==> src/rtl/io_port_endpoint.sv <==
// io_bus port endpoint: strobe-edge RX capture into a FIFO,
// and timed strobe-pulse TX of peripheral words back to the CPU.
module io_port_endpoint #(
  parameter int WORD_SIZE     = 8,
  parameter int FIFO_DEPTH    = 4,
  parameter int STROBE_CYCLES = 2
) (
  input  logic                          clk,
  input  logic                          rst_n,
  input  logic [WORD_SIZE:0]            bus_in,
  output logic [WORD_SIZE:0]            bus_out,
  output logic [WORD_SIZE-1:0]          rx_data,
  output logic                          rx_valid,
  input  logic                          rx_ready,
  output logic [$clog2(FIFO_DEPTH):0]   rx_count,
  output logic                          rx_overflow,
  input  logic                          ovf_clear,
  input  logic [WORD_SIZE-1:0]          tx_data,
  input  logic                          tx_valid,
  output logic                          tx_ready,
  output logic                          tx_busy
);

  localparam int AW = $clog2(FIFO_DEPTH);
  localparam int PW = AW + 1;
  localparam int CW = $clog2(STROBE_CYCLES + 1);

  typedef enum logic [1:0] {
    IDLE,
    SETUP,
    STROBE,
    GAP
  } tx_state_t;

  logic                 strobe_in;
  logic                 prev_strobe;
  logic                 push;
  logic                 pop;
  logic                 full;
  logic                 wr_en;
  logic                 drop;
  logic [PW-1:0]        wptr;
  logic [PW-1:0]        rptr;
  logic [WORD_SIZE-1:0] mem [FIFO_DEPTH];

  assign strobe_in = bus_in[WORD_SIZE];
  assign push      = strobe_in & ~prev_strobe;
  assign rx_count  = wptr - rptr;
  assign rx_valid  = rx_count != '0;
  assign full      = rx_count == PW'(FIFO_DEPTH);
  assign pop       = rx_valid & rx_ready;
  // a pop frees the slot the push lands in, so full+pop still writes
  assign wr_en     = push & (~full | pop);
  assign drop      = push & full & ~pop;
  assign rx_data   = mem[rptr[AW-1:0]];

  always_ff @(posedge clk) begin
    if (!rst_n) begin
      prev_strobe <= 1'b1;
      wptr        <= '0;
      rptr        <= '0;
      rx_overflow <= 1'b0;
    end else begin
      prev_strobe <= strobe_in;
      if (wr_en)
        wptr <= wptr + PW'(1);
      if (pop)
        rptr <= rptr + PW'(1);
      if (drop)
        rx_overflow <= 1'b1;
      else if (ovf_clear)
        rx_overflow <= 1'b0;
    end
  end

  always_ff @(posedge clk) begin
    if (wr_en)
      mem[wptr[AW-1:0]] <= bus_in[WORD_SIZE-1:0];
  end

  tx_state_t            state;
  tx_state_t            state_d;
  logic [CW-1:0]        cnt;
  logic [CW-1:0]        cnt_d;
  logic [WORD_SIZE-1:0] tx_hold;
  logic [WORD_SIZE-1:0] hold_d;

  always_ff @(posedge clk) begin
    if (!rst_n) begin
      state   <= IDLE;
      cnt     <= '0;
      tx_hold <= '0;
    end else begin
      state   <= state_d;
      cnt     <= cnt_d;
      tx_hold <= hold_d;
    end
  end

  always_comb begin
    state_d = state;
    cnt_d   = cnt;
    hold_d  = tx_hold;
    unique case (state)
      IDLE: begin
        if (tx_valid) begin
          hold_d  = tx_data;
          state_d = SETUP;
        end
      end
      SETUP: begin
        cnt_d   = CW'(STROBE_CYCLES - 1);
        state_d = STROBE;
      end
      STROBE: begin
        if (cnt == '0)
          state_d = GAP;
        else
          cnt_d = cnt - CW'(1);
      end
      GAP: state_d = IDLE;
      default: state_d = IDLE;
    endcase
  end

  assign tx_ready = (state == IDLE) & rst_n;
  assign tx_busy  = state != IDLE;
  assign bus_out  = {state == STROBE, tx_hold};

endmodule

==> config.mk <==
export PLATFORM = ihp-sg13g2
export DESIGN_NAME = io_port_endpoint
export DESIGN_NICKNAME = d
export VERILOG_FILES = /design/src/rtl/io_port_endpoint.sv
export SDC_FILE = /design/constraint.sdc
export NUM_CORES = 1
export LEC_CHECK = 0
export BUFFER_PORTS_ARGS = -buffer_cell sg13g2_buf_2
export CORE_MARGIN = 17
export CORE_UTILIZATION = 40
export DETAILED_ROUTE_END_ITERATION = 16
export GPL_ROUTABILITY_DRIVEN = 0
export GPL_TIMING_DRIVEN = 0
export HOLD_SLACK_MARGIN = 0.05
export PLACE_DENSITY = 0.69
export RECOVER_POWER = 50
export SLEW_MARGIN = 20
export SYNTH_ARGS = -nofsm -noshare
export SYNTH_HDL_FRONTEND = slang
export SYNTH_SLANG_ARGS = --single-unit
export TNS_END_PERCENT = 5
==> constraint.sdc <==
create_clock -name clk -period 1.9 [get_ports clk]
set_input_delay 0.38 -clock clk [delete_from_list [all_inputs] [get_ports clk]]
set_output_delay 0.38 -clock clk [all_outputs]
set_load 0.03 [all_outputs]
==> metrics.md, run 1 <==
| Metric | Value |
|---|---|
| Worst Setup Start Kind | input pin |
| Yosys warns | 1 |
| Initial core utilization | 42.2% |
| Pre-CTS setup slack | -0.0699 ns |
| Hold buffers post-CTS | 0 |
| FILL cells | 613 |
| Design area | 5570 µm² |
| RSZ-0062 raised after global routing | false |
| Metal3 WL | 3360 µm |
| Ant. Diodes | 0 |
| Initial antenna violation count | 0 |
| Worst path slowest cell | buf_1 |
| Drc violations | 0 |
| Fraction of final layout cells with drive strength greater than 1 | 16.9% |
| Number of routed nets with antenna violations | 0 |
| VDD IR max | 3.66 mV |
| Slew Viols, Final | 0 |
| Final setup fails | 0 |
| Top Ports | 46 |
| Largest net degree at the start of global routing | 9 |
| Gr ovfl total | 0 |
| Core ar. | 10900 µm² |
| Final core utilization | 51.2% |
| Initial DRT Pass Iterations | 4 |
| TritonCTS clock tree | done |
| Register cell area after layout | 2650 µm² |
| Tap cells | 0 |
| CP max stage delay | 0.21 ns |
| Area Overhead vs Synth | 21.4% |
| DP Area | 5420 µm² |
| Final nets | 336 |
| Drt initial violations | 80 |
| Multi-input logic area | 1750 µm² |
| Type of element capturing the critical path | primary output |
| Vias post-DR | 1640 |
| Worst-path clk slew | 0.05 ns |
| R2r endpoint | mem[1][0] |
| Clock latency on the worst-skew pair | 0.24 ns |
| Buffers on Ports | 44 |
| Metal4 wire length | 101 µm |
| Gate Count Post-Synth | 197 |
| Slew HR | 81.9% |
| Dpl hpwl | 5500 µm |
| Combinational Power Share | 15.0% |
| Die width | 141 µm |
| Hold Fails Final Rpt | 0 |
| Post-synthesis sequential area ratio | 57.7% |
| Path depth of the worst reg2reg path | 9 |
| Pins over their fanout limit | 0 |
| Highest clock rate | 569 MHz |
| CTS buffer count | 9 |
| Worst-margin pin slew | 0.454 ns |
| Die Height | 141 µm |
| Power Density | 452 nW/µm² |
| Metal2 wire length | 3910 µm |
| Buf/Inv on CP | 7 |
| Sink Count | 54 |
| CP arrival | 1.38 ns |
| Power share of the clock group | 16.8% |
| Critical path's top delay family | buffers and inverters |
| Worst Hold Launch | tx_hold[6] |
| Synthesized area per cell | 23.3 µm² |
| Maxcap violations | 0 |
| Row count | 27 |
| Final clock skew | 0.00467 ns |
| H-tree lvl count | 3 |
| Flop pwr share | 68.2% |
| Critical Path RT | 1.52 ns |
| Worst min path class | register to register |
| Post-synthesis register bit count | 54 |
| Critical Path Fanout Max | 8 |
| R2R Path Start | wptr[0] |
| NetSw | 0.481 mW |
| Vias in the first global route | 1860 |
| Sw Share | 19.1% |
| Outcome | finished clean |
| Root Buffer | buf_4 |
| Clk buf depth | 2 |
| Tot GR Track Use | 5.37% |
| Post-synth cell types | 32 |
| Cell chain of the critical path | buf_1 > inv_1 > buf_1 > buf_1 > buf_1 > buf_1 > nor2_1 > buf_2 |
| Die footprint | 19900 µm² |
| Vias per cell | 5.22 |
| First-pass GRT wire length | 11700 µm |
| Setup TNS | 0 ns |
| Reg2Reg Setup Slack | 0.19 ns |
| Final WS setup | 0.144 ns |
| Part of the cycle the worst path needs | 92.4% |
| Hold EP | tx_hold[6] |
| Internal power consumption | 2.04 mW |
| Leakage power | 358 nW |
| Post-Syn Area | 4590 µm² |
| Min Tclk post-route | 1.76 ns |
| Routed WL | 7370 µm |
| Routed wire per std cell | 23.5 µm |
| Total power after layout | 2.52 mW |
| WS Path Type | input pin to primary output |
| Worst hold stages | 2 |
| Top cell by count, worst path | buf_1 |
[how the worst max path moves through the flow]
stage | start | end | slack [ns] | cells past startpoint
after floorplan | wptr[0] | mem[0][0] | 0.56 | 7
after global placement | rx_ready | mem[2][7] | 0.31 | 6
after detailed placement | wptr[0] | mem[2][3] | -0.07 | 9
after CTS | wptr[0] | mem[0][7] | 0.04 | 9
after global routing | wptr[0] | mem[3][3] | 0.04 | 11
final | rst_n | tx_ready | 0.14 | 8
[cell type report]
class | count | share of cell area (%)
multi-input combinational | 125 | 31.3
clock buffer | 9 | 2.35
inverter | 7 | 0.684
timing repair buffer | 53 | 8.21
clock inverter | 2 | 0.195
sequential | 54 | 47.5
tie | 54 | 7.04
buffer | 10 | 2.70
[kinds of logic (layout without fill, tap and decap cells)]
kind of cell | after synthesis | count (layout) | share of synthesized area [%]
and+or+nand+nor | 54 | 54 | 10.9
DFF | 54 | 54 | 57.7
AOI/OAI and AO/OA | 22 | 22 | 4.90
xor gates and xnor gates | 8 | 8 | 2.53
buffers and inverters | 17 | 81 | 4.15
other | 1 | 54 | 0.158
muxes | 41 | 41 | 19.7
[per-stage QoR]
stage               std cells  hold WS, ns
floorplan                 250        0.263
global placement          294        0.287
detailed placement        301        0.286
CTS                       313        0.300
global route              314        0.292
finish                    314        0.299
[sequential cells by signal, summed over array words and instances (netlist names), named ones only]
| signal | flops |
|---|---|
| rptr | 3 |
| state | 2 |
| cnt | 2 |
| rx_overflow | 1 |
| tx_hold | 8 |
| wptr | 3 |
| mem | 32 |
| prev_strobe | 1 |
[worst register-to-register path: stages (launching register included)]
cell and delay [ns]:
dfrbpq_1 0.21, buf_16 0.08, buf_2 0.12, nand2b_2 0.15, a21oi_2 0.09, a221oi_1 0.08, buf_4 0.10, buf_2 0.12
nor3_2 0.39, mux2_1 0.26
[synth_stat cells, drive strengths merged]
library cell	instances	area, µm²
nor4	2	43.5
nor2b	2	18.1
inv	7	38.1
nor3	4	43.5
nand4	1	10.9
o21ai	2	18.1
buf	10	152
or3	2	29.0
a221oi	2	29.0
mux4	8	305
a21oi	14	132
nand3	11	99.8
nand3b	1	12.7
a22oi	3	32.5
nand2	12	87.1
a21o	1	12.7
xnor2	3	43.5
and2	1	9.07
mux2	33	599
nand2b	4	41.7
dfrbpq	54	2650
tiehi	1	7.26
nor2	14	105
xor2	5	72.6
[cell usage in the layout, fill, tap and decap left out, types with 3 or more instances in the layout]
| cell | Yosys | routed |
|---|---|---|
| dfrbpq_1 | 54 | 54 |
| tiehi | 1 | 54 |
| mux2_1 | 33 | 33 |
| buf_2 | 1 | 31 |
| buf_1 | 5 | 27 |
| a21oi_1 | 13 | 13 |
| nor2_1 | 13 | 13 |
| nand2_1 | 12 | 12 |
| nand3_1 | 11 | 11 |
| buf_4 | 1 | 10 |
| inv_1 | 7 | 9 |
| mux4_1 | 8 | 8 |
| xor2_1 | 5 | 5 |
| buf_8 | 2 | 3 |
| xnor2_1 | 3 | 3 |
| a22oi_1 | 3 | 3 |
| nand2b_1 | 3 | 3 |
| nor3_1 | 3 | 3 |
[power by group through the flow]
| stage | sequential, mW | combinational, mW | clock [mW] |
|---|---|---|---|
| floorplan | 1.74 | 0.264 | 0 |
| global placement | 1.74 | 0.377 | 0 |
| detailed placement | 1.74 | 0.386 | 0 |
| CTS | 1.72 | 0.390 | 0.447 |
| global route | 1.73 | 0.411 | 0.491 |
| finish | 1.72 | 0.378 | 0.424 |
[what timing repair did]
item	in CTS	in global routing
endpoints found under the setup margin	24	16
resized for setup	2	1
gates cloned	0	0
setup buffers	1	1
pin swaps	1	1
[routing by layer]
metal,part of all wire (%),up-vias,global-route usage (%)
Metal1,-,932,-
Metal2,53,692,13.1
Metal3,46,16,8.79
Metal4,1.4,0,0.117
Metal5,0,-,0
No activity file was read; power rests on OpenSTA's default activity.
==> run 2, diff against run 1 <==
--- a/config.mk
+++ b/config.mk
@@ -5,7 +5,7 @@
 export SDC_FILE = /design/constraint.sdc
 export NUM_CORES = 1
 export LEC_CHECK = 0
-export BUFFER_PORTS_ARGS = -buffer_cell sg13g2_buf_2
+export BUFFER_PORTS_ARGS = -buffer_cell sg13g2_buf_4
 export CORE_MARGIN = 17
 export CORE_UTILIZATION = 40
 export DETAILED_ROUTE_END_ITERATION = 16
==> run 2 against run 1 <==
Effect of this change:
- sequential share of layout area down 1.2 points
- total power up 0.79%
- first-iteration DRC count down 16%
- combinational power up 7.7%
- utilization up 1.4 points
- wire length down 1.9%
- global-route usage about the same
- non-clock buffer count unchanged
- sequential power about the same
- final area up 2.7%
- largest cell class unchanged
- largest power group unchanged
- highest routed layer unchanged
==> metrics.md, run 2 (synthesis gave the netlist of run 1 again) <==
| Metric | Value |
|---|---|
| First-pass GRT wire length | 11700 µm (about the same) |
| Routed WL | 7230 µm (was 7370 µm) |
| Critical Path RT | 2.02 ns (was 1.52 ns) |
| Worst-path clk slew | 0.05 ns (about the same) |
| Clk buf depth | 2 (unchanged) |
| Final clock skew | 0.00538 ns (was 0.00467 ns) |
| DR top layer | Metal4 (unchanged) |
| Row count | 27 (unchanged) |
| Metal2 wire length | 3910 µm (about the same) |
| Ant. Diodes | 0 (unchanged) |
| Initial core utilization | 42.2% (unchanged) |
| Critical Path Fanout Max | 8 (unchanged) |
| Critical path's top delay family | simple AND/OR/NAND/NOR gates (was buffers and inverters) |
| Root Buffer | buf_4 (unchanged) |
| Vias post-DR | 1605 (was 1640) |
| RSZ-0062 raised after global routing | false (unchanged) |
| Sink Count | 54 (unchanged) |
| Commonest cells after routing, fill and taps aside | dfrbpq_1, tiehi, buf_4 (was dfrbpq_1, tiehi, mux2_1) |
| Pre-CTS setup slack | -0.0912 ns (was -0.0699 ns) |
| Maxcap violations | 0 (unchanged) |
| Slew Viols, Final | 0 (unchanged) |
| Multi-input logic area | 1740 µm² (was 1750 µm²) |
| Largest net degree at the start of global routing | 9 (unchanged) |
| Leakage power | 352 nW (was 358 nW) |
| Die Height | 141 µm (unchanged) |
| Vias per cell | 5.11 (was 5.22) |
| Cell chain of the critical path | buf_16 > buf_2 > nand2b_1 > a21oi_2 > a221oi_1 > buf_4 > buf_2 > nor3_2 > mux2_1 (was buf_1 > inv_1 > buf_1 > buf_1 > buf_1 > buf_1 > nor2_1 > buf_2) |
| Drt initial violations | 67 (was 80) |
| Setup TNS | 0 ns (unchanged) |
| Final core utilization | 52.6% (was 51.2%) |
| Top cell by count, worst path | buf_2 (was buf_1) |
| Initial antenna violation count | 0 (unchanged) |
| Register cell area after layout | 2650 µm² (unchanged) |
| Die footprint | 19900 µm² (unchanged) |
| Final setup fails | 0 (unchanged) |
| Type of element capturing the critical path | register (was primary output) |
| Drc violations | 0 (unchanged) |
| Core ar. | 10900 µm² (unchanged) |
| Worst Setup Start Kind | register (was input pin) |
| CP arrival | 1.84 ns (was 1.38 ns) |
| Final nets | 336 (unchanged) |
| Pins over their fanout limit | 0 (unchanged) |
| Gr ovfl total | 0 (unchanged) |
| Worst path slowest cell | nor3_2 (was buf_1) |
| Clock latency on the worst-skew pair | 0.23 ns (was 0.24 ns) |
| Part of the cycle the worst path needs | 90.8% (was 92.4%) |
| Initial DRT Pass Iterations | 4 (unchanged) |
| WS Path Type | register to register (was input pin to primary output) |
| Routed wire per std cell | 23.0 µm (was 23.5 µm) |
| H-tree lvl count | 3 (unchanged) |
| Highest clock rate | 580 MHz (was 569 MHz) |
| Buf/Inv on CP | 4 (was 7) |
| Worst-margin pin slew | 0.440 ns (was 0.454 ns) |
| Area Overhead vs Synth | 24.6% (was 21.4%) |
| Number of routed nets with antenna violations | 0 (unchanged) |
| TritonCTS clock tree | done (unchanged) |
| Vias in the first global route | 1857 (was 1860) |
| Buffers on Ports | 44 (unchanged) |
| Dpl hpwl | 5520 µm (was 5500 µm) |
| Die width | 141 µm (unchanged) |
| Final WS setup | 0.175 ns (was 0.144 ns) |
| VDD IR max | 2.96 mV (was 3.66 mV) |
| Metal3 WL | 3270 µm (was 3360 µm) |
| Dpl cells | 301 (unchanged) |
| CTS buffer count | 9 (unchanged) |
| Hold Fails Final Rpt | 0 (unchanged) |
| Fraction of final layout cells with drive strength greater than 1 | 16.9% (unchanged) |
| Tot GR Track Use | 5.34% (was 5.37%) |
| Min Tclk post-route | 1.73 ns (was 1.76 ns) |
| Non-filler cells, final | 314 (unchanged) |
| Slew HR | 82.4% (was 81.9%) |
| Largest register FFs | 32 (unchanged) |
| FILL cells | 610 (was 613) |
| Power Density | 444 nW/µm² (was 452 nW/µm²) |
| CP max stage delay | 0.38 ns (was 0.21 ns) |
| Metal4 wire length | 59 µm (was 101 µm) |
| Worst min path class | register to register (unchanged) |
| Outcome | finished clean (unchanged) |
| Tap cells | 0 (unchanged) |
| Top Ports | 46 (unchanged) |
[run 2: cell count changes in the layout (fill, tap and decap cells not counted)]
cell and delta:
buf_4 +28, buf_2 -27, nand2b_2 -1, buf_1 -1
nand2b_1 +1
[run 2: through the flow]
| step | hold slack [ns] | cell area (µm²) | power, mW |
|---|---|---|---|
| after detailed placement | 0.284 | 5660 | 2.17 |
| after floorplan | 0.263 | 4970 | 2.01 |
| final | 0.294 | 5720 | 2.54 |
| after CTS | 0.283 | 5830 | 2.59 |
| after global placement | 0.285 | 5610 | 2.16 |
| after global routing | 0.295 | 5720 | 2.64 |
[run 2: final cells by class]
class	instances	share of cell area, %
Buffer	10	2.66
Clock buffer	9	2.28
Clock inverter	2	0.190
Inverter	7	0.666
Multi-Input combinational cell	125	30.4
Sequential cell	54	46.3
Tie cell	54	6.85
Timing Repair Buffer	53	10.7
[run 2: worst min-delay path, cell delays in order (launching register included)]
cell,delay (ns)
dfrbpq_1,0.20
nand3_1,0.04
nor2_1,0.03
[run 2: worst paths after layout]
kind / from / cells past startpoint / slack, ns / endpoint
hold / removal: cnt[1] / 2 / 0.29 / cnt[1]
setup / recovery: wptr[0] / 9 / 0.17 / mem[1][1]
setup reg to reg: wptr[0] / 9 / 0.17 / mem[1][1]
hold reg to reg: cnt[1] / 2 / 0.29 / cnt[1]
[run 2: metal layers]
| layer | global-route usage (%) | vias to the layer above |
|---|---|---|
| Metal4 | 0 | 0 |
| Metal1 | - | 938 |
| Metal2 | 13.0 | 657 |
| Metal3 | 8.81 | 10 |
| Metal5 | 0 | - |
[run 2: repair_timing]
action | 4_1_cts | 5_1_grt
pin swaps | 1 | 1
setup buffers | 1 | 1
gates resized for setup | 1 | 2
endpoints found under the setup margin | 24 | 23
hold buffers | 0 | 0
[run 2: where the power goes]
part | switching, mW | total [mW] | internal [mW]
clock | 0.236 | 0.414 | 0.178
sequential | 0.0373 | 1.72 | 1.68
combinational | 0.199 | 0.407 | 0.208
==> run 3, diff against run 2 <==
--- a/config.mk
+++ b/config.mk
@@ -7,12 +7,12 @@
 export LEC_CHECK = 0
 export BUFFER_PORTS_ARGS = -buffer_cell sg13g2_buf_4
 export CORE_MARGIN = 17
-export CORE_UTILIZATION = 40
+export CORE_UTILIZATION = 55
 export DETAILED_ROUTE_END_ITERATION = 16
 export GPL_ROUTABILITY_DRIVEN = 0
 export GPL_TIMING_DRIVEN = 0
 export HOLD_SLACK_MARGIN = 0.05
-export PLACE_DENSITY = 0.69
+export PLACE_DENSITY = 0.88
 export RECOVER_POWER = 50
 export SLEW_MARGIN = 20
 export SYNTH_ARGS = -nofsm -noshare
==> run 3 against run 2 <==
Effect of this change:
- sequential cell count is the same
- utilization grew 20 points
- largest power group unchanged
- final area is essentially flat
- critical endpoint is now mem[1][5]
==> metrics.md, run 3 (synthesis gave the netlist of run 1 again) <==
| Metric | Value |
|---|---|
| Final clock skew | 0.00667 ns (was 0.00538 ns) |
| Drt initial violations | 97 (was 67) |
| Highest clock rate | 577 MHz (was 580 MHz) |
| Buffers on Ports | 44 (unchanged) |
| Routed wire per std cell | 24.8 µm (was 23.0 µm) |
| Sink Count | 54 (unchanged) |
| Clock latency on the worst-skew pair | 0.23 ns (about the same) |
| Gr ovfl total | 0 (unchanged) |
| Largest register FFs | 32 (unchanged) |
| Part of the cycle the worst path needs | 91.2% (was 90.8%) |
| Tot GR Track Use | 7.18% (was 5.34%) |
| Initial DRT Pass Iterations | 4 (unchanged) |
| CP arrival | 1.84 ns (about the same) |
| Row count | 23 (was 27) |
| Worst Setup Start Kind | register (unchanged) |
| Vias post-DR | 1730 (was 1605) |
| Slew Viols, Final | 0 (unchanged) |
| Metal2 Resource Use GR | 18.9% (was 13.0%) |
| Maxcap violations | 0 (unchanged) |
| Root Buffer | buf_4 (unchanged) |
| Critical Path Fanout Max | 8 (unchanged) |
| Worst-path clk slew | 0.05 ns (about the same) |
| Worst-margin pin slew | 0.427 ns (was 0.440 ns) |
| Global Route Metal4 Usage | 0.152% (was 0%) |
| Area Overhead vs Synth | 24.5% (was 24.6%) |
| Hold Fails Final Rpt | 0 (unchanged) |
| Cell chain of the critical path | buf_16 > buf_2 > nand2b_1 > a21oi_2 > a221oi_1 > buf_4 > buf_2 > nor3_2 > mux2_1 (unchanged) |
| CP max stage delay | 0.37 ns (was 0.38 ns) |
| Min Tclk post-route | 1.73 ns (about the same) |
| Die Height | 125 µm (was 141 µm) |
| Drc violations | 0 (unchanged) |
| Slew HR | 83.0% (was 82.4%) |
| WHS | 0.299 ns (was 0.294 ns) |
| Non-filler cells, final | 314 (unchanged) |
| Dpl hpwl | 6060 µm (was 5520 µm) |
| Final setup fails | 0 (unchanged) |
| TritonCTS clock tree | done (unchanged) |
| Dpl cells | 301 (unchanged) |
| CTS buffer count | 9 (unchanged) |
| Vias per cell | 5.51 (was 5.11) |
| RSZ-0062 raised after global routing | false (unchanged) |
| Final nets | 336 (unchanged) |
| First-pass GRT wire length | 12400 µm (was 11700 µm) |
| Fraction of final layout cells with drive strength greater than 1 | 16.2% (was 16.9%) |
| Tap cells | 0 (unchanged) |
| Die width | 125 µm (was 141 µm) |
| Outcome | finished clean (unchanged) |
| Initial core utilization | 58.2% (was 42.2%) |
| Die footprint | 15700 µm² (was 19900 µm²) |
| Gr busiest metal | Metal2 (unchanged) |
| Commonest cells after routing, fill and taps aside | dfrbpq_1, tiehi, buf_4 (unchanged) |
| Top Ports | 46 (unchanged) |
| Critical Path RT | 2.01 ns (was 2.02 ns) |
| H-tree lvl count | 3 (unchanged) |
| Setup TNS | 0 ns (unchanged) |
| Clk buf depth | 2 (unchanged) |
| FILL cells | 354 (was 610) |
| Top cell by count, worst path | buf_2 (unchanged) |
| Worst min path class | register to register (unchanged) |
| Core ar. | 7890 µm² (was 10900 µm²) |
| Worst path slowest cell | nor3_2 (unchanged) |
| GR Util Metal3 | 10.7% (was 8.81%) |
| Power Density | 444 nW/µm² (about the same) |
| WS Path Type | register to register (unchanged) |
| Leakage power | 171 nW (was 352 nW) |
| Pins over their fanout limit | 0 (unchanged) |
| Ant. Diodes | 0 (unchanged) |
| Routed WL | 7790 µm (was 7230 µm) |
| Number of routed nets with antenna violations | 0 (unchanged) |
| Type of element capturing the critical path | register (unchanged) |
| VDD IR max | 4.69 mV (was 2.96 mV) |
| Vias in the first global route | 1888 (was 1857) |
| Largest net degree at the start of global routing | 9 (unchanged) |
| Initial antenna violation count | 0 (unchanged) |
run 3: critical path: cells and delay by family, from the launching register on:
kind,cells,cell delay (ns)
compound gates,2,0.20
simple gates,2,0.52
mux,1,0.25
buf+inv,4,0.42
flops,1,0.21
run 3: what timing repair did:
| item | CTS | global route |
|---|---|---|
| resized for setup | 1 | 2 |
| pin swaps | 1 | 1 |
| gates cloned | 0 | 0 |
| setup buffers | 1 | 1 |
| setup endpoints to repair | 24 | 21 |
| hold buffers | 0 | 0 |
run 3: worst paths after layout:
| kind | depth (start not counted) | end | slack (ns) | start |
|---|---|---|---|---|
| worst max register to register | 9 | mem[1][5] | 0.17 | wptr[0] |
| worst min register to register | 2 | tx_hold[2] | 0.30 | tx_hold[2] |
| worst min-delay path | 2 | tx_hold[2] | 0.30 | tx_hold[2] |
| worst max-delay path | 9 | mem[1][5] | 0.17 | wptr[0] |
run 3: area by class of cell:
| class | count | area, µm² | share of cell area (%) |
|---|---|---|---|
| Inverter | 7 | 38.1 | 0.667 |
| Tie cell | 54 | 392 | 6.86 |
| Multi-Input combinational cell | 125 | 1740 | 30.5 |
| Sequential cell | 54 | 2650 | 46.3 |
| Timing Repair Buffer | 53 | 604 | 10.6 |
| Clock inverter | 2 | 10.9 | 0.191 |
| Clock buffer | 9 | 131 | 2.29 |
| Buffer | 10 | 152 | 2.67 |
run 3: metal layers:
metal,routed length [µm],vias up
Metal1,-,935
Metal2,4270,757
Metal3,3320,38
Metal4,195,0
Metal5,0,-
run 3: per-stage QoR:
step           total power, mW  util [%]  area (µm²)  worst slack [ns]
2_1_floorplan             2.01         -        4970             0.556
3_3_place_gp              2.16      71.2        5610             0.327
3_5_place_dp              2.18      71.8        5660           -0.0476
4_1_cts                   2.59      73.9        5830           0.00176
5_1_grt                   2.63      72.4        5710            0.0455
6_report                  2.54      72.4        5710             0.168
run 3: report_power, final:
group	switching [mW]	total (mW)	internal, mW
Combinational	0.205	0.404	0.198
Sequential	0.0415	1.72	1.68
Clock	0.233	0.411	0.178
Total	0.480	2.54	2.06
